File: src/rtl/filtered_line_feeder_pkg.sv
// Shared constants, state encoding and width helper for the filtered line feeder.
package filtered_line_feeder_pkg;

  localparam int kFilteredDataLength = 16;
  localparam int kNoOfPartitions     = 2;
  localparam int kPartitionSize      = 4;
  localparam int kLineLength         = kNoOfPartitions * kPartitionSize;

  typedef enum logic [1:0] {
    FILL  = 2'd0,
    FLUSH = 2'd1,
    HOLD  = 2'd2
  } feeder_state_t;

  // Bits needed to represent 0..value inclusive.
  function automatic int bin_width(input int value);
    return $clog2(value + 1);
  endfunction

endpackage

File: src/rtl/filtered_line_feeder_sync_fifo.sv
// Small skid FIFO: registered occupancy, full/empty flags, head visible at the read port.
module sync_fifo #(
  parameter int pDataLength = 16,
  parameter int pDepth      = 4,
  parameter int pPtrLength  = 2
) (
  input  logic                   clk,
  input  logic                   reset,
  input  logic                   i_push,
  input  logic [pDataLength-1:0] i_data,
  input  logic                   i_pop,
  output logic [pDataLength-1:0] o_head,
  output logic                   o_full,
  output logic                   o_empty
);

  logic [pDataLength-1:0] r_mem [pDepth];
  logic [pPtrLength-1:0]  r_wr_ptr;
  logic [pPtrLength-1:0]  r_rd_ptr;
  logic [pPtrLength:0]    r_count;
  logic                   w_push_ok;
  logic                   w_pop_ok;

  // Pushes into a full FIFO and pops from an empty one are dropped here.
  assign w_push_ok = i_push && !o_full;
  assign w_pop_ok  = i_pop && !o_empty;

  assign o_full  = (r_count == (pPtrLength + 1)'(pDepth));
  assign o_empty = (r_count == (pPtrLength + 1)'(0));
  assign o_head  = r_mem[r_rd_ptr];

  // Pointer and occupancy bookkeeping.
  always_ff @(posedge clk) begin
    if (reset) begin
      r_wr_ptr <= pPtrLength'(0);
      r_rd_ptr <= pPtrLength'(0);
      r_count  <= (pPtrLength + 1)'(0);
    end else begin
      if (w_push_ok) r_wr_ptr <= r_wr_ptr + pPtrLength'(1);
      if (w_pop_ok)  r_rd_ptr <= r_rd_ptr + pPtrLength'(1);
      case ({w_push_ok, w_pop_ok})
        2'b10:   r_count <= r_count + (pPtrLength + 1)'(1);
        2'b01:   r_count <= r_count - (pPtrLength + 1)'(1);
        default: r_count <= r_count;
      endcase
    end
  end

  // Storage write; contents need no reset since occupancy gates every read.
  always_ff @(posedge clk) begin
    if (w_push_ok) r_mem[r_wr_ptr] <= i_data;
  end

endmodule

File: src/rtl/filtered_line_feeder.sv
// Feeds filtered samples into the line buffer one shift per sample, then holds
// the completed line stable until the back-projection stage consumes it.
module filtered_line_feeder
  import filtered_line_feeder_pkg::*;
#(
  parameter int pDataLength    = kFilteredDataLength,
  parameter int pLineLength    = kLineLength,
  parameter int pCountLength   = bin_width(pLineLength),
  parameter int pFifoDepth     = 4,
  parameter int pFifoPtrLength = 2
) (
  input  logic                    clk,
  input  logic                    reset,
  input  logic [pDataLength-1:0]  in_data,
  input  logic                    in_valid,
  output logic                    in_ready,
  output logic [pDataLength-1:0]  lb_shift_in,
  output logic                    lb_enable,
  output logic                    line_loaded,
  input  logic                    line_consumed,
  output logic [pCountLength-1:0] sample_ptr,
  output logic                    protocol_error
);

  feeder_state_t           r_state;
  feeder_state_t           w_next_state;
  logic                    w_pop;
  logic                    w_consume;
  logic [pDataLength-1:0]  w_head;
  logic                    w_full;
  logic                    w_empty;
  logic [pDataLength-1:0]  r_shift_in;
  logic                    r_enable;
  logic                    r_loaded;
  logic [pCountLength-1:0] r_ptr;
  logic                    r_perr;

  sync_fifo #(
    .pDataLength (pDataLength),
    .pDepth      (pFifoDepth),
    .pPtrLength  (pFifoPtrLength)
  ) u_fifo (
    .clk     (clk),
    .reset   (reset),
    .i_push  (in_valid),
    .i_data  (in_data),
    .i_pop   (w_pop),
    .o_head  (w_head),
    .o_full  (w_full),
    .o_empty (w_empty)
  );

  // Ready depends only on registered occupancy, never on this cycle's pop.
  assign in_ready  = !w_full;
  assign w_consume = (r_state == HOLD) && line_consumed;

  // State register.
  always_ff @(posedge clk) begin
    if (reset) begin
      r_state <= FILL;
    end else begin
      r_state <= w_next_state;
    end
  end

  // Next state and pop decision.
  always_comb begin
    w_next_state = r_state;
    w_pop        = 1'b0;
    case (r_state)
      FILL: begin
        if (!w_empty) begin
          w_pop = 1'b1;
          if (r_ptr == pCountLength'(pLineLength - 1)) begin
            w_next_state = FLUSH;
          end else begin
            w_next_state = FILL;
          end
        end else begin
          w_next_state = FILL;
        end
      end
      FLUSH: begin
        w_next_state = HOLD;
      end
      HOLD: begin
        if (line_consumed) begin
          w_next_state = FILL;
        end else begin
          w_next_state = HOLD;
        end
      end
      default: begin
        w_next_state = FILL;
      end
    endcase
  end

  // Registered line-buffer drive, sample counter and status flags.
  always_ff @(posedge clk) begin
    if (reset) begin
      r_shift_in <= pDataLength'(0);
      r_enable   <= 1'b0;
      r_loaded   <= 1'b0;
      r_ptr      <= pCountLength'(0);
      r_perr     <= 1'b0;
    end else begin
      r_enable <= w_pop;
      if (w_pop) r_shift_in <= w_head;
      if (w_pop) begin
        r_ptr <= r_ptr + pCountLength'(1);
      end else if (w_consume) begin
        r_ptr <= pCountLength'(0);
      end
      // line_loaded rises as the final shift pulse retires.
      if (r_state == FLUSH) begin
        r_loaded <= 1'b1;
      end else if (w_consume) begin
        r_loaded <= 1'b0;
      end
      if (line_consumed && !r_loaded) r_perr <= 1'b1;
    end
  end

  assign lb_shift_in    = r_shift_in;
  assign lb_enable      = r_enable;
  assign line_loaded    = r_loaded;
  assign sample_ptr     = r_ptr;
  assign protocol_error = r_perr;

endmodule

File: config.mk
export PLATFORM = asap7
export DESIGN_NAME = filtered_line_feeder
export DESIGN_NICKNAME = d
export VERILOG_FILES = /design/src/rtl/filtered_line_feeder_pkg.sv /design/src/rtl/filtered_line_feeder_sync_fifo.sv /design/src/rtl/filtered_line_feeder.sv
export SDC_FILE = /design/constraint.sdc
export NUM_CORES = 1
export LEC_CHECK = 0
export ABC_AREA = 1
export BUFFER_PORTS_ARGS = -buffer_cell BUFx3_ASAP7_75t_R
export CAP_MARGIN = 20
export CORE_UTILIZATION = 50
export CORNER = WC
export CTS_CLUSTER_DIAMETER = 20
export CTS_CLUSTER_SIZE = 28
export DETAILED_ROUTE_END_ITERATION = 10
export GPL_ROUTABILITY_DRIVEN = 0
export HOLD_SLACK_MARGIN = 12.0
export MAX_ROUTING_LAYER = M5
export PLACE_DENSITY = 0.69
export SLEW_MARGIN = 20
export SYNTH_ARGS = -nofsm -noshare
export SYNTH_HDL_FRONTEND = slang
export SYNTH_SLANG_ARGS = --single-unit
File: constraint.sdc
# times in ps, capacitances in fF
create_clock -name clk -period 1040 [get_ports clk]
set_input_delay 52 -clock clk [delete_from_list [all_inputs] [get_ports clk]]
set_output_delay 52 -clock clk [all_outputs]
set_load 10 [all_outputs]
File: asap7_excerpts/config.mk
# From asap7/config.mk (excerpt)
# The design's config.mk overrides what is set with ?=.
export DONT_USE_CELLS          = *x1p*_ASAP7* *xp*_ASAP7*
export DONT_USE_CELLS          += SDF* ICG*
export MIN_ROUTING_LAYER       ?= M2
export MIN_CLK_ROUTING_LAYER   ?= M4
export MAX_ROUTING_LAYER       ?= M7
File: asap7_excerpts/tech.lef
# From asap7/lef/asap7_tech_1x_201209.lef (excerpt)
LAYER M2
  TYPE ROUTING ;
  DIRECTION HORIZONTAL ;
  WIDTH 0.018 ;
  PITCH 0.045 0.036 ;
END M2
LAYER M3
  TYPE ROUTING ;
  DIRECTION VERTICAL ;
  PITCH 0.036 ;
  WIDTH 0.018 ;
END M3
LAYER M4
  TYPE ROUTING ;
  DIRECTION HORIZONTAL ;
  PITCH 0.048 ;
  WIDTH 0.024 ;
END M4
LAYER M5
  TYPE ROUTING ;
  DIRECTION VERTICAL ;
  PITCH 0.048 ;
  WIDTH 0.024 ;
END M5
LAYER M6
  TYPE ROUTING ;
  DIRECTION HORIZONTAL ;
  PITCH 0.064 ;
  WIDTH 0.032 ;
END M6
LAYER M7
  TYPE ROUTING ;
  DIRECTION VERTICAL ;
  PITCH 0.064 ;
  WIDTH 0.032 ;
  TYPE ROUTING ;
  DIRECTION VERTICAL ;
END M7
# From asap7/lef/asap7sc7p5t_28_R_1x_220121a.lef (excerpt)
SITE asap7sc7p5t
  CLASS CORE ;
  SIZE 0.054 BY 0.270 ;
END asap7sc7p5t
File: asap7_excerpts/setRC.tcl
# From asap7/setRC.tcl (excerpt)
# kohm/um and fF/um, for estimates until the routed wires are extracted.
set_layer_rc -layer M2 -resistance 4.62311E-02 -capacitance 1.84542E-01
set_layer_rc -layer M3 -resistance 3.63251E-02 -capacitance 1.53955E-01
set_layer_rc -layer M4 -resistance 2.03083E-02 -capacitance 1.89434E-01
set_layer_rc -layer M5 -resistance 1.93005E-02 -capacitance 1.71593E-01
set_layer_rc -layer M6 -resistance 1.18619E-02 -capacitance 1.76146E-01
set_layer_rc -layer M7 -resistance 1.25311E-02 -capacitance 1.47030E-01
set_wire_rc -signal -resistance 3.23151E-02 -capacitance 1.73323E-01
set_wire_rc -clock -resistance 5.13971E-02 -capacitance 1.44549E-01
File: asap7_excerpts/cells.lib
/* An excerpt, not the whole library; the values are those that the flow read. It holds, for a
   selection of cell families, the type with the most total area after synthesis of run 1. Some
   cells of the worst setup path after synthesis of run 1 are included. Some of that path's arcs
   have their delay table, with only the index points near the path's slews and loads. Of an arc's
   conditions, only those that set its delay on the path are kept. Further tables are examples, with
   their first few index points only. Units and nominal conditions, the same in each file, are given
   once. Everything else is left out. */
/* asap7/lib/NLDM/asap7sc7p5t_AO_RVT_SS_nldm_211120.lib.gz */
library (asap7sc7p5t_AO_RVT_SS_nldm_211120) {
  delay_model : table_lookup;
  capacitive_load_unit (1,ff);
  leakage_power_unit : "1pW";
  time_unit : "1ps";
  voltage_unit : "1V";
  input_threshold_pct_fall : 50;
  input_threshold_pct_rise : 50;
  nom_temperature : 100;
  nom_voltage : 0.63;
  output_threshold_pct_fall : 50;
  output_threshold_pct_rise : 50;
  slew_lower_threshold_pct_fall : 10;
  slew_lower_threshold_pct_rise : 10;
  slew_upper_threshold_pct_fall : 90;
  slew_upper_threshold_pct_rise : 90;
  operating_conditions (PVT_0P63V_100C) {
    process : 1;
    temperature : 100;
    voltage : 0.63;
  }
  cell (AO21x1_ASAP7_75t_R) {
    area : 0.08748;
    leakage_power () {
      value : 1595.57;
    }
    pin (Y) {
      direction : output;
      function : "(A1 * A2) + (B)";
    }
    pin (A1) {
      direction : input;
      capacitance : 0.514506;
      rise_capacitance : 0.514506;
      fall_capacitance : 0.50706;
    }
    pin (A2) {
      direction : input;
      capacitance : 0.528252;
      rise_capacitance : 0.528014;
      fall_capacitance : 0.528252;
    }
    pin (B) {
      direction : input;
      capacitance : 0.529141;
      rise_capacitance : 0.525341;
      fall_capacitance : 0.529141;
    }
  }
}
/* asap7/lib/NLDM/asap7sc7p5t_INVBUF_RVT_SS_nldm_220122.lib.gz */
library (asap7sc7p5t_INVBUF_RVT_SS_nldm_211120) {
  lu_table_template (delay_template_7x7_x1) {
    variable_1 : input_net_transition;
    variable_2 : total_output_net_capacitance;
  }
  cell (BUFx6f_ASAP7_75t_R) {
    area : 0.1458;
    pin (Y) {
      direction : output;
      function : "A";
      timing () {
        related_pin : "A";
        timing_sense : positive_unate;
        timing_type : combinational;
        cell_fall (delay_template_7x7_x1) {
          index_1 ("10, 20, 40");
          index_2 ("2.88, 5.76, 11.52");
          values ( \
            "25.3251, 28.6431, 34.2268", \
            "28.8082, 32.1925, 37.8381", \
            "35.6888, 39.0962, 44.7122" \
          );
        }
      }
    }
    pin (A) {
      direction : input;
      capacitance : 1.11924;
      rise_capacitance : 1.11924;
      fall_capacitance : 1.11802;
    }
  }
}
/* asap7/lib/NLDM/asap7sc7p5t_OA_RVT_SS_nldm_211120.lib.gz */
library (asap7sc7p5t_OA_RVT_SS_nldm_211120) {
  lu_table_template (delay_template_7x7_x1) {
    variable_1 : input_net_transition;
    variable_2 : total_output_net_capacitance;
  }
  cell (OA21x2_ASAP7_75t_R) {
    area : 0.10206;
    leakage_power () {
      value : 2495.68;
    }
    pin (Y) {
      direction : output;
      function : "(A1 * B) + (A2 * B)";
      timing () {
        related_pin : "B";
        timing_sense : positive_unate;
        timing_type : combinational;
        when : "(A1 * !A2)";
        cell_rise (delay_template_7x7_x1) {
          index_1 ("20, 40");
          index_2 ("1.44, 2.88");
          values ( \
            "35.238, 41.0318", \
            "40.1875, 45.9779" \
          );
        }
      }
    }
    pin (A1) {
      direction : input;
      capacitance : 0.513005;
      rise_capacitance : 0.508331;
      fall_capacitance : 0.513005;
    }
    pin (A2) {
      direction : input;
      capacitance : 0.542924;
      rise_capacitance : 0.542924;
      fall_capacitance : 0.542145;
    }
    pin (B) {
      direction : input;
      capacitance : 0.531608;
      rise_capacitance : 0.531608;
      fall_capacitance : 0.525547;
    }
  }
}
/* asap7/lib/NLDM/asap7sc7p5t_SEQ_RVT_SS_nldm_220123.lib */
library (asap7sc7p5t_SEQ_RVT_SS_nldm_220123) {
  lu_table_template (delay_template_7x7) {
    variable_1 : input_net_transition;
    variable_2 : total_output_net_capacitance;
  }
  power_lut_template (passive_power_template_7x1) {
    variable_1 : input_transition_time;
  }
  cell (DFFHQNx1_ASAP7_75t_R) {
    area : 0.2916;
    leakage_power () {
      value : 3148.24;
    }
    pin (QN) {
      direction : output;
      function : "IQN";
      timing () {
        related_pin : "CLK";
        timing_sense : non_unate;
        timing_type : rising_edge;
        cell_fall (delay_template_7x7) {
          index_1 ("5, 10, 20");
          index_2 ("2.88, 5.76, 11.52");
          values ( \
            "90.3294, 109.369, 140.568", \
            "92.1511, 111.196, 142.39", \
            "95.7604, 114.813, 145.952" \
          );
        }
      }
    }
    pin (CLK) {
      direction : input;
      capacitance : 0.446638;
      rise_capacitance : 0.446567;
      fall_capacitance : 0.446638;
      internal_power () {
        when : "(!D * !QN)";
        fall_power (passive_power_template_7x1) {
          index_1 ("5, 10, 20");
          values ( \
            "0.451302, 0.449199, 0.445102" \
          );
        }
      }
    }
    pin (D) {
      direction : input;
      capacitance : 0.524726;
      rise_capacitance : 0.524726;
      fall_capacitance : 0.518657;
    }
    ff (IQN,IQNN) {
      clocked_on : "CLK";
      next_state : "!D";
    }
  }
}
/* asap7/lib/NLDM/asap7sc7p5t_SIMPLE_RVT_SS_nldm_211120.lib.gz */
library (asap7sc7p5t_SIMPLE_RVT_SS_nldm_211120) {
  lu_table_template (delay_template_7x7_x1) {
    variable_1 : input_net_transition;
    variable_2 : total_output_net_capacitance;
  }
  cell (NAND2x1_ASAP7_75t_R) {
    area : 0.08748;
    leakage_power () {
      value : 1019.9;
    }
    pin (Y) {
      direction : output;
      function : "(!A) + (!B)";
    }
    pin (A) {
      direction : input;
      capacitance : 0.924899;
      rise_capacitance : 0.924899;
      fall_capacitance : 0.89242;
    }
    pin (B) {
      direction : input;
      capacitance : 0.924444;
      rise_capacitance : 0.924352;
      fall_capacitance : 0.924444;
    }
  }
  cell (NAND2x2_ASAP7_75t_R) {
    area : 0.1458;
    pin (Y) {
      direction : output;
      function : "(!A) + (!B)";
      timing () {
        related_pin : "A";
        timing_sense : negative_unate;
        timing_type : combinational;
        cell_rise (delay_template_7x7_x1) {
          index_1 ("40, 80");
          index_2 ("1.44, 2.88, 5.76");
          values ( \
            "26.9107, 32.4294, 42.0363", \
            "36.1558, 43.7543, 56.1302" \
          );
        }
      }
    }
    pin (A) {
      direction : input;
      capacitance : 1.79122;
      rise_capacitance : 1.79122;
      fall_capacitance : 1.73033;
    }
    pin (B) {
      direction : input;
      capacitance : 1.91095;
      rise_capacitance : 1.91095;
      fall_capacitance : 1.90864;
    }
  }
  cell (NOR2x1_ASAP7_75t_R) {
    area : 0.08748;
    leakage_power () {
      value : 1352.53;
    }
    pin (Y) {
      direction : output;
      function : "(!A * !B)";
    }
    pin (A) {
      direction : input;
      capacitance : 0.940205;
      rise_capacitance : 0.913092;
      fall_capacitance : 0.940205;
    }
    pin (B) {
      direction : input;
      capacitance : 0.955654;
      rise_capacitance : 0.955654;
      fall_capacitance : 0.953931;
    }
  }
  cell (OR3x1_ASAP7_75t_R) {
    area : 0.08748;
    pin (Y) {
      direction : output;
      function : "(A) + (B) + (C)";
      timing () {
        related_pin : "A";
        timing_sense : positive_unate;
        timing_type : combinational;
        cell_fall (delay_template_7x7_x1) {
          index_1 ("20, 40, 80");
          index_2 ("0.72, 1.44");
          values ( \
            "43.2267, 48.7517", \
            "48.7704, 54.2611", \
            "58.1873, 64.1409" \
          );
        }
      }
    }
    pin (A) {
      direction : input;
      capacitance : 0.549179;
      rise_capacitance : 0.549179;
      fall_capacitance : 0.548439;
    }
    pin (B) {
      direction : input;
      capacitance : 0.510903;
      rise_capacitance : 0.504309;
      fall_capacitance : 0.510903;
    }
    pin (C) {
      direction : input;
      capacitance : 0.511424;
      rise_capacitance : 0.50249;
      fall_capacitance : 0.511424;
    }
  }
}
Cells and area after synthesis of run 1, for the excerpt's cell types
{"cell": "DFFHQNx1", "n": 96, "area_um2": 27.994}
{"cell": "OA21x2", "n": 93, "area_um2": 9.492}
{"cell": "NAND2x1", "n": 64, "area_um2": 5.599}
{"cell": "AO21x1", "n": 58, "area_um2": 5.074}
{"cell": "NOR2x1", "n": 44, "area_um2": 3.849}
{"cell": "BUFx6f", "n": 5, "area_um2": 0.729}
{"cell": "OR3x1", "n": 4, "area_um2": 0.350}
{"cell": "NAND2x2", "n": 1, "area_um2": 0.146}
{"cell": "types not in the excerpt (18)", "n": 118, "area_um2": 9.229}
{"cell": "total", "n": 483, "area_um2": 62.461}

Worst setup path after synthesis of run 1, arc by arc
No wires, ideal clock.
{"block": "synth_path_start", "path_kind": "register -> register", "launch_clk_at_ps": 0.0}
{"cell": "DFFHQNx1", "pins": "CLK to QN", "edges": "rise to fall", "in_slew_ps": 0.0, "load_fF": 4.65, "cell_delay_ps": 100.2}
{"cell": "NAND2x2", "pins": "A to Y", "edges": "fall to rise", "in_slew_ps": 71.4, "load_fF": 1.75, "cell_delay_ps": 35.7}
{"cell": "OAI21x1", "pins": "A2 to Y", "edges": "rise to fall", "in_slew_ps": 38.1, "load_fF": 5.62, "cell_delay_ps": 41.4}
{"cell": "OR3x1", "pins": "A to Y", "edges": "fall to fall", "in_slew_ps": 61.5, "load_fF": 1.12, "cell_delay_ps": 57.0}
{"cell": "BUFx6f", "pins": "A to Y", "edges": "fall to fall", "in_slew_ps": 23.9, "load_fF": 6.65, "cell_delay_ps": 34.4}
{"cell": "BUFx6f", "pins": "A to Y", "edges": "fall to fall", "in_slew_ps": 18.6, "load_fF": 6.57, "cell_delay_ps": 32.5}
{"cell": "NAND2x1", "pins": "B to Y", "edges": "fall to rise", "in_slew_ps": 18.4, "load_fF": 0.53, "cell_delay_ps": 15.7}
{"cell": "OA21x2", "pins": "B to Y", "edges": "rise to rise", "in_slew_ps": 26.4, "load_fF": 0.52, "cell_delay_ps": 33.1}
{"block": "synth_capture", "arrival_ps": 350.1, "t_required_ps": 1011.8, "setup_slack_ps": 661.7}

==> impl_metrics.yaml, run 1 <==
power:
  power_density_over_the_cells_nw_per_um2: 6130
  post-layout-total-power_w: 0.000421
  power.static_leakage_nw: 794
  ir_drop_v: 0.00344
synthesis:
  postSynth.asyncResetShare: 0
  synthTopCellsByArea: "DFFHQNx1_ASAP7_75t_R, OA21x2_ASAP7_75t_R, NAND2x1_ASAP7_75t_R, AO21x1_ASAP7_75t_R, NOR2x1_ASAP7_75t_R"
  synth.largest_area_cell: "DFFHQNx1_ASAP7_75t_R"
  cell_count_after_synthesis: 483
  ys_ff_latch: 96
  post-synth-top-area-fraction: 0.448
  synth_ff_type: "DFFHQNx1_ASAP7_75t_R"
  cell_area_after_synthesis_um2: 62.5
  syn_area_per_cell_um2: 0.129
  synthTopCellsByCount: "DFFHQNx1_ASAP7_75t_R, OA21x2_ASAP7_75t_R, NAND2x1_ASAP7_75t_R"
  synthDistinctLibCells: 26
  synthesis.yosys.warnings: 1
  post-synth-top-count-cell: "DFFHQNx1_ASAP7_75t_R"
  synth.yosys.seq_area_share: 0.448
  mappedNetlistNets: 503
critical_path:
  worst_setup_end_kind: "register"
  worstPathCellList: "AND2x2, AOI21x1, BUFx2, OA21x2, OA21x2"
  rrSetupSlack_ps: 549
  crit_required_ps: 1116
  cp_num_buf_inv: 1
  critical_path.max_stage_delay_ps: 116
  start_kind: "register"
  worst_path_dominant_cell_family: "compound AO/OA/AOI/OAI gates"
  path_max_fanout: 18
  path_class: "reg2reg"
  most_frequent_cp_cell: "OA21x2_ASAP7_75t_R"
  crit_arrival_ps: 566
  critPathSlowestCell: "DFFHQNx1_ASAP7_75t_R"
sta:
  final.min_clock_period_ps: 491
  tightestPinTransition_ps: 235
  worst_slack_ps: 549
  fin_crit_sh: 0.472
  setup_total_negative_slack_ps: 0
  grt_setup_unrepaired: "false"
  maxClockFrequency_mhz: 2040
  report.final.setup_viol: 0
  finalHoldViolCount: 0
  relSlewSlack: 0.265
  worst_clock_skew_ps: 6.64
  timing_max_transition_violations_final: 0
run_status:
  status: "completed"
cts:
  clock-sinks: 96
  cts_htree_levels: 3
  clock_path_buffers: 2
  post_cts_resize_count: 0
  clkSlewWorstSetupHoldPaths_ps: 40
  numCtsBuffers: 9
  library_cell_used_as_clock_root_buffer: "BUFx4_ASAP7_75t_R"
  worst_skew_pair.late_latency_ps: 94
  cts_tree: "built"
floorplan:
  placeableCoreArea_um2: 123
  floorplan.initialDensity: 0.507
  total_die_area_um2: 174
  die_x_um: 13.2
  top_level_ports: 44
  placementRows: 41
  floorplan.die.height_um: 13.2
finish:
  fill_cells: 701
  antenna_cells_inserted: 0
  layout-area-overhead-vs-synth_pct: 10.0
  final_design_instance_area_without_fill_um2: 68.7
  nNetsFinal: 551
  layout.cells.non_filler: 615
  post_route_cells_drive_above_1_share: 0.370
run:
  cap_viol_max_count: 0
placement:
  numPlacedInstances: 580
  hpwl_um: 664
  post-place-ws_ps: 549
  placed_cell_area_um2: 65.9
  numPortBuffers: 43
grt:
  grt_max_degree: 35
  global_route.overflow_total: 0
  grtUsageTotal: 0.0976
  global_route_wire_length_before_repair_mm: 1.71
  grt_pass1_vias: 3679
drt:
  finalWirelength_mm: 1.03
  first_pass_iters: 3
  detail_route.drc_violations: 0
  antenna_left: 0
  vias: 3934
  routedWlPerCell_um: 1.68
  drt_first_iter_violations: 67
  avg_vias_per_cell: 6.40
hold_path:
  hold_class: "in2reg"
area by class of cell:
type	instances	area (um^2)	share of cell area
clock inverter	1	0.0729	0.00106
timing repair buffer	67	5.51	0.0802
clock buffer	12	1.18	0.0172
tap	82	2.39	0.0348
multi-input combinational	313	29.6	0.431
inverter	44	1.97	0.0286
sequential	96	28.0	0.408
stage by stage:
stage	hold WS, ps	utilization
finish	17.2	0.558
global route	12.2	0.558
CTS	14.9	0.556
detailed placement	84.7	0.535
global placement	85.6	0.535
floorplan	64.8	-
layout by cell type (no fill, tap or decap), drive strengths merged:
cell,n
XNOR2,1
NAND2,65
AND2,10
AOI21,9
BUF,79
NAND3,2
OR2,1
AO21,62
NOR2,44
INV,45
AOI211,1
DFFHQN,96
OAI21,3
AND3,14
OA21,93
OA211,1
OR3,7
kinds of logic (layout without fill, tap and decap cells):
kind of cell / after synthesis / count (layout) / synth area share
XOR/XNOR: 1 / 1 / 0.00257
AO/OA/AOI/OAI: 169 / 169 / 0.267
AND/OR/NAND/NOR: 143 / 143 / 0.204
buffers and inverters: 74 / 124 / 0.0782
flip-flops: 96 / 96 / 0.448
tightest hold or removal path: stages:
cell	delay [ps]
BUFx2_ASAP7_75t_R	19
BUFx3_ASAP7_75t_R	42
AOI211x1_ASAP7_75t_R	22
worst paths after layout:
path	start	end	cells after the start
setup / recovery	u_fifo.r_count[0]$_SDFFE_PP0P_	sample_ptr[0]$_SDFFE_PP0P_	5
hold / removal	reset	sample_ptr[2]$_SDFFE_PP0P_	3
hold reg to reg	sample_ptr[2]$_SDFFE_PP0P_	sample_ptr[2]$_SDFFE_PP0P_	1
setup reg to reg	u_fifo.r_count[0]$_SDFFE_PP0P_	sample_ptr[0]$_SDFFE_PP0P_	5
power breakdown:
group | switching [W] | internal [W]
Combinational | 0.0000968 | 0.000101
Sequential | 0.0000309 | 0.000150
Clock | 0.0000260 | 0.0000154
Total | 0.000154 | 0.000267
sequential cells by signal, summed over array words and instances, names as in the netlist, 2 cells and up:
name             cells
lb_shift_in         16
r_state              2
u_fifo.r_mem        64
u_fifo.r_rd_ptr      2
u_fifo.r_wr_ptr      2
u_fifo.r_count       3
sample_ptr           4
metal layers:
metal	routed length [um]	GRT usage	part of all wire	up-vias
M1	-	-	-	1665
M2	490	0.188	0.47	2094
M3	458	0.137	0.44	143
M4	51	0.0156	0.049	32
M5	31	0.0291	0.030	0
M6	0	-	0	0
M7	0	-	0	-
what timing repair did:
action                                 CTS  global route
hold buffers                            18             4
setup buffers                            0             0
endpoints found under the hold margin   63            10
Note: power is estimated with default switching activity, not from simulation.
==> run 2, diff against run 1 <==
- PLACE_DENSITY: 0.69 -> 0.71
- clock period: 1040 -> 410 ps (I/O delays scaled with it)
==> impl_metrics.yaml, run 2 (synthesized netlist as in run 1, its figures left out) <==
floorplan:
  total_die_area_um2: 174
  floorplan.initialDensity: 0.507
  floorplan.die.height_um: 13.2
  placementRows: 41
  top_level_ports: 44
  placeableCoreArea_um2: 123
  die_x_um: 13.2
sta:
  maxClockFrequency_mhz: 2520
  fin_crit_sh: 0.967
  finalHoldViolCount: 0
  tightestPinTransition_ps: 182
  relSlewSlack: 0.431
  final.min_clock_period_ps: 396
  worst_slack_ps: 13.6
  setup_total_negative_slack_ps: 0
  timing_max_transition_violations_final: 0
  grt_setup_unrepaired: "false"
  report.final.setup_viol: 0
  worst_clock_skew_ps: 6.27
critical_path:
  path_max_fanout: 14
  worstReg2RegStart: "u_fifo.r_count[0]$_SDFFE_PP0P_"
  startpoint: "u_fifo.r_count[0]$_SDFFE_PP0P_"
  worst_path_dominant_cell_family: "simple AND/OR/NAND/NOR gates"
  critical_path.max_stage_delay_ps: 98
  path_class: "reg2reg"
  start_kind: "register"
  crit_required_ps: 487
  worstPathCellList: "NAND2x2, OAI21x1, OR3x2, BUFx6f, NAND2x1, OA21x2, BUFx2"
  worst_setup_end_kind: "register"
  crit_arrival_ps: 474
  critPathSlowestCell: "DFFHQNx1_ASAP7_75t_R"
  cp_num_buf_inv: 2
cts:
  number_of_setup_buffers_added_after_cts: 0
  cts_htree_levels: 3
  ctsHoldBuffers: 61
  worst_skew_pair.late_latency_ps: 95
  clkSlewWorstSetupHoldPaths_ps: 42
  clock_path_buffers: 2
  clock-sinks: 96
  post_cts_resize_count: 0
  library_cell_used_as_clock_root_buffer: "BUFx4_ASAP7_75t_R"
  cts_tree: "built"
  numCtsBuffers: 9
finish:
  nNetsFinal: 611
  antenna_cells_inserted: 0
  layout-area-overhead-vs-synth_pct: 19.3
  layout.cells.most_common_list: "DFFHQNx1_ASAP7_75t_R, OA21x2_ASAP7_75t_R, BUFx2_ASAP7_75t_R"
  largest_register: "u_fifo.r_mem"
  post_route_cells_drive_above_1_share: 0.436
  layout_commonest_cell: "DFFHQNx1_ASAP7_75t_R"
  largest_register_ffs: 64
drt:
  first_pass_iters: 3
  routedWlPerCell_um: 1.56
  drt_first_iter_violations: 86
  detail_route.drc_violations: 0
  avg_vias_per_cell: 6.25
  finalWirelength_mm: 1.06
  vias: 4238
  antenna_left: 0
grt:
  global_route.overflow_total: 0
  grt_pass1_vias: 3925
  grtUsageTotal: 0.101
  grt_max_degree: 34
  global_route_wire_length_before_repair_mm: 1.79
placement:
  numPortBuffers: 43
  post-place-ws_ps: 31.2
  hpwl_um: 683
power:
  post-layout-total-power_w: 0.00115
  power.static_leakage_nw: 888
  ir_drop_v: 0.00860
  power_density_over_the_cells_nw_per_um2: 15400
run_status:
  status: "completed"
hold_path:
  min_from: "in_valid"
  hold_class: "in2reg"
run:
  cap_viol_max_count: 0
==> run 2: cell count changes in the layout (fill, tap and decap cells not counted), sizes merged <==
cell  delta
INV      +3
BUF     +60
==> run 2: worst reg2reg max path: cells and delay by family, from the launching register on <==
kind | cells | stage delay (ps)
buffers and inverters | 2 | 77
AO/OA/AOI/OAI | 2 | 64
AND/OR/NAND/NOR | 3 | 140
flip-flops | 1 | 98
==> run 2: path summary, 6_finish.rpt <==
check,to,slack (ps),cells after the start
setup / recovery,u_fifo.r_mem[0][12]$_DFFE_PP_,14,7
setup reg to reg,u_fifo.r_mem[0][12]$_DFFE_PP_,14,7
hold reg to reg,sample_ptr[2]$_SDFFE_PP0P_,87,1
hold / removal,u_fifo.r_wr_ptr[0]$_SDFFE_PP0P_,20,5
==> run 2: power breakdown <==
part           total [W]  internal, W  switching, W
logic           0.000553     0.000280      0.000272
registers       0.000441     0.000381     0.0000598
clock network   0.000155    0.0000812     0.0000741
total            0.00115     0.000742      0.000406
==> run 2: cell type report <==
type | instances | area (um^2)
fillers | 682 | 48.7
multi-input cells | 313 | 29.6
flip-flops and latches | 96 | 28.0
repair buffers | 127 | 10.2
well taps | 82 | 2.39
clock buffers | 12 | 2.00
inverters | 44 | 1.97
clock inverters | 4 | 0.335
==> run 2: layer usage <==
layer	part of all wire	global-route usage	vias up	routed length, um
M4	0.061	0.0108	35	65
M5	0.030	0.0295	0	32
M6	0	-	0	0
M7	0	-	-	0
M2	0.45	0.197	2245	480
M3	0.45	0.143	170	481
M1	-	-	1788	-
==> run 2: stage by stage <==
stage / hold WS, ps / cells / instance area [um^2] / utilization
after floorplan: 33.3 / 483 / 62.5 / -
after global placement: 66.0 / 596 / 67.3 / 0.547
after detailed placement: 65.9 / 596 / 67.3 / 0.547
after CTS: 12.2 / 673 / 74.1 / 0.602
after global routing: 19.1 / 678 / 74.5 / 0.605
final: 20.4 / 678 / 74.5 / 0.605
==> run 3, diff against run 2 <==
- CORE_UTILIZATION: 50 -> 44
- PLACE_DENSITY: 0.71 -> 0.62
- clock period: 410 -> 420 ps (I/O delays scaled with it)
==> impl_metrics.yaml, run 3 (synthesized netlist as in run 1, its figures left out) <==
placement:
  post-place-ws_ps: 39.5
  hpwl_um: 694
  numPortBuffers: 43
power:
  share_of_total_power_in_the_clock_network: 0.143
  p_int_w: 0.000733
  sw_frac_of_total: 0.349
  power_density_over_the_cells_nw_per_um2: 15100
  share_of_power_burned_in_registers: 0.385
  power.static_leakage_nw: 891
  combPwrFrac: 0.473
  ir_drop_v: 0.00475
  switchingPower_w: 0.000394
sta:
  fin_hold_ws_ps: 20.4
  maxClockFrequency_mhz: 2460
  final.min_clock_period_ps: 406
  relSlewSlack: 0.401
  setup_total_negative_slack_ps: 0
  grt_setup_unrepaired: "false"
  tightestPinTransition_ps: 192
  finalHoldViolCount: 0
  worst_slack_ps: 14.0
  report.final.setup_viol: 0
  worst_clock_skew_ps: 6.74
  fin_crit_sh: 0.967
  timing_max_transition_violations_final: 0
critical_path:
  start_kind: "register"
  path_class: "reg2reg"
  worst_setup_end_kind: "register"
  crit_arrival_ps: 484
  timing.reg2reg.worst_path_depth: 7
  crit_required_ps: 498
  rrSetupSlack_ps: 14
  startpoint: "u_fifo.r_count[0]$_SDFFE_PP0P_"
  worstReg2RegStart: "u_fifo.r_count[0]$_SDFFE_PP0P_"
  crit_path_end: "u_fifo.r_mem[3][9]$_DFFE_PP_"
  path_max_fanout: 17
  timing.rr.end: "u_fifo.r_mem[3][9]$_DFFE_PP_"
drt:
  first_pass_iters: 3
  routedWlPerCell_um: 1.61
  finalWirelength_mm: 1.09
  detail_route.drc_violations: 0
  antenna_left: 0
  avg_vias_per_cell: 6.14
  drt_first_iter_violations: 20
  vias: 4154
finish:
  post_route_cells_drive_above_1_share: 0.431
  layout.cells.most_common_list: "DFFHQNx1_ASAP7_75t_R, OA21x2_ASAP7_75t_R, BUFx2_ASAP7_75t_R"
  antenna_cells_inserted: 0
  layout-area-overhead-vs-synth_pct: 19.4
  largest_register_ffs: 64
  layout_commonest_cell: "DFFHQNx1_ASAP7_75t_R"
  nNetsFinal: 606
  largest_register: "u_fifo.r_mem"
run:
  cap_viol_max_count: 0
hold_path:
  worstHoldPathCells: 4
  hold_class: "in2reg"
grt:
  grtUsagem2: 0.172
  grt_pass1_vias: 3885
  grtUsageTotal: 0.0931
  global_route_wire_length_before_repair_mm: 1.78
  global_route.usage.m3: 0.132
  grt-busiest-layer: "M2"
  global_route.overflow_total: 0
  grtUsagem4: 0.0170
  grt_max_degree: 34
floorplan:
  floorplan.die.height_um: 13.9
  placementRows: 43
  floorplan.initialDensity: 0.453
  die_x_um: 13.9
  placeableCoreArea_um2: 138
  total_die_area_um2: 194
  top_level_ports: 44
cts:
  cts_tree: "built"
  numCtsBuffers: 9
  library_cell_used_as_clock_root_buffer: "BUFx4_ASAP7_75t_R"
  clock_path_buffers: 2
  worst_skew_pair.late_latency_ps: 96
  cts_htree_levels: 3
  clock-sinks: 96
  clkSlewWorstSetupHoldPaths_ps: 42
run_status:
  status: "completed"
-- run 3: worst min-delay path by stage --
stage                startpoint                               to  slack [ps]
floorplan                 reset   u_fifo.r_count[1]$_SDFFE_PP0P_          34
global placement    in_data[13]    u_fifo.r_mem[1][13]$_DFFE_PP_          67
detailed placement  in_data[10]    u_fifo.r_mem[0][10]$_DFFE_PP_          67
CTS                  in_data[4]     u_fifo.r_mem[0][4]$_DFFE_PP_          12
global route           in_valid  u_fifo.r_wr_ptr[0]$_SDFFE_PP0P_          17
finish                    reset       sample_ptr[2]$_SDFFE_PP0P_          20
-- run 3: layout make-up --
| type | instances | area (um^2) |
|---|---|---|
| inverters | 44 | 1.97 |
| repair buffers | 122 | 9.97 |
| clock inverters | 1 | 0.0729 |
| flip-flops and latches | 96 | 28.0 |
| well taps | 86 | 2.51 |
| fillers | 771 | 63.4 |
| multi-input cells | 313 | 29.6 |
| clock buffers | 15 | 2.43 |
-- run 3: power by group through the flow --
stage | logic, W | registers, W | clock network (W)
floorplan | 0.000454 | 0.000435 | 0
global placement | 0.000511 | 0.000444 | 0
detailed placement | 0.000513 | 0.000444 | 0
CTS | 0.000535 | 0.000434 | 0.000163
global route | 0.000560 | 0.000440 | 0.000170
finish | 0.000533 | 0.000434 | 0.000161
-- run 3: layer usage --
layer / share of wire / routed length [um]
M7: 0 / 0
M6: 0 / 0
M5: 0.034 / 37
M4: 0.051 / 56
M3: 0.45 / 487
M2: 0.47 / 507
-- run 3: worst max-delay path: stages (launching register included) --
cell and delay, ps:
DFFHQNx1_ASAP7_75t_R 117, NAND2x2_ASAP7_75t_R 38, OAI21x1_ASAP7_75t_R 31, OR3x1_ASAP7_75t_R 55, BUFx3_ASAP7_75t_R 56, NAND2x1_ASAP7_75t_R 27
OA21x2_ASAP7_75t_R 34, BUFx2_ASAP7_75t_R 26
-- run 3: repair_timing --
| item | 4_1_cts | 5_1_grt |
|---|---|---|
| gates resized for setup | 0 | 2 |
| endpoints found under the setup margin | 0 | 5 |
| setup buffers | 0 | 0 |
| hold endpoints to repair | 84 | 8 |
| hold buffers | 64 | 3 |
-- run 3: through the flow --
| stage | instance area [um^2] | utilization | cells | total power, W |
|---|---|---|---|---|
| floorplan | 62.5 | - | 483 | 0.000889 |
| global placement | 67.0 | 0.486 | 594 | 0.000956 |
| detailed placement | 67.0 | 0.486 | 594 | 0.000957 |
| CTS | 74.2 | 0.538 | 674 | 0.00113 |
| global route | 74.5 | 0.540 | 677 | 0.00117 |
| finish | 74.5 | 0.540 | 677 | 0.00113 |
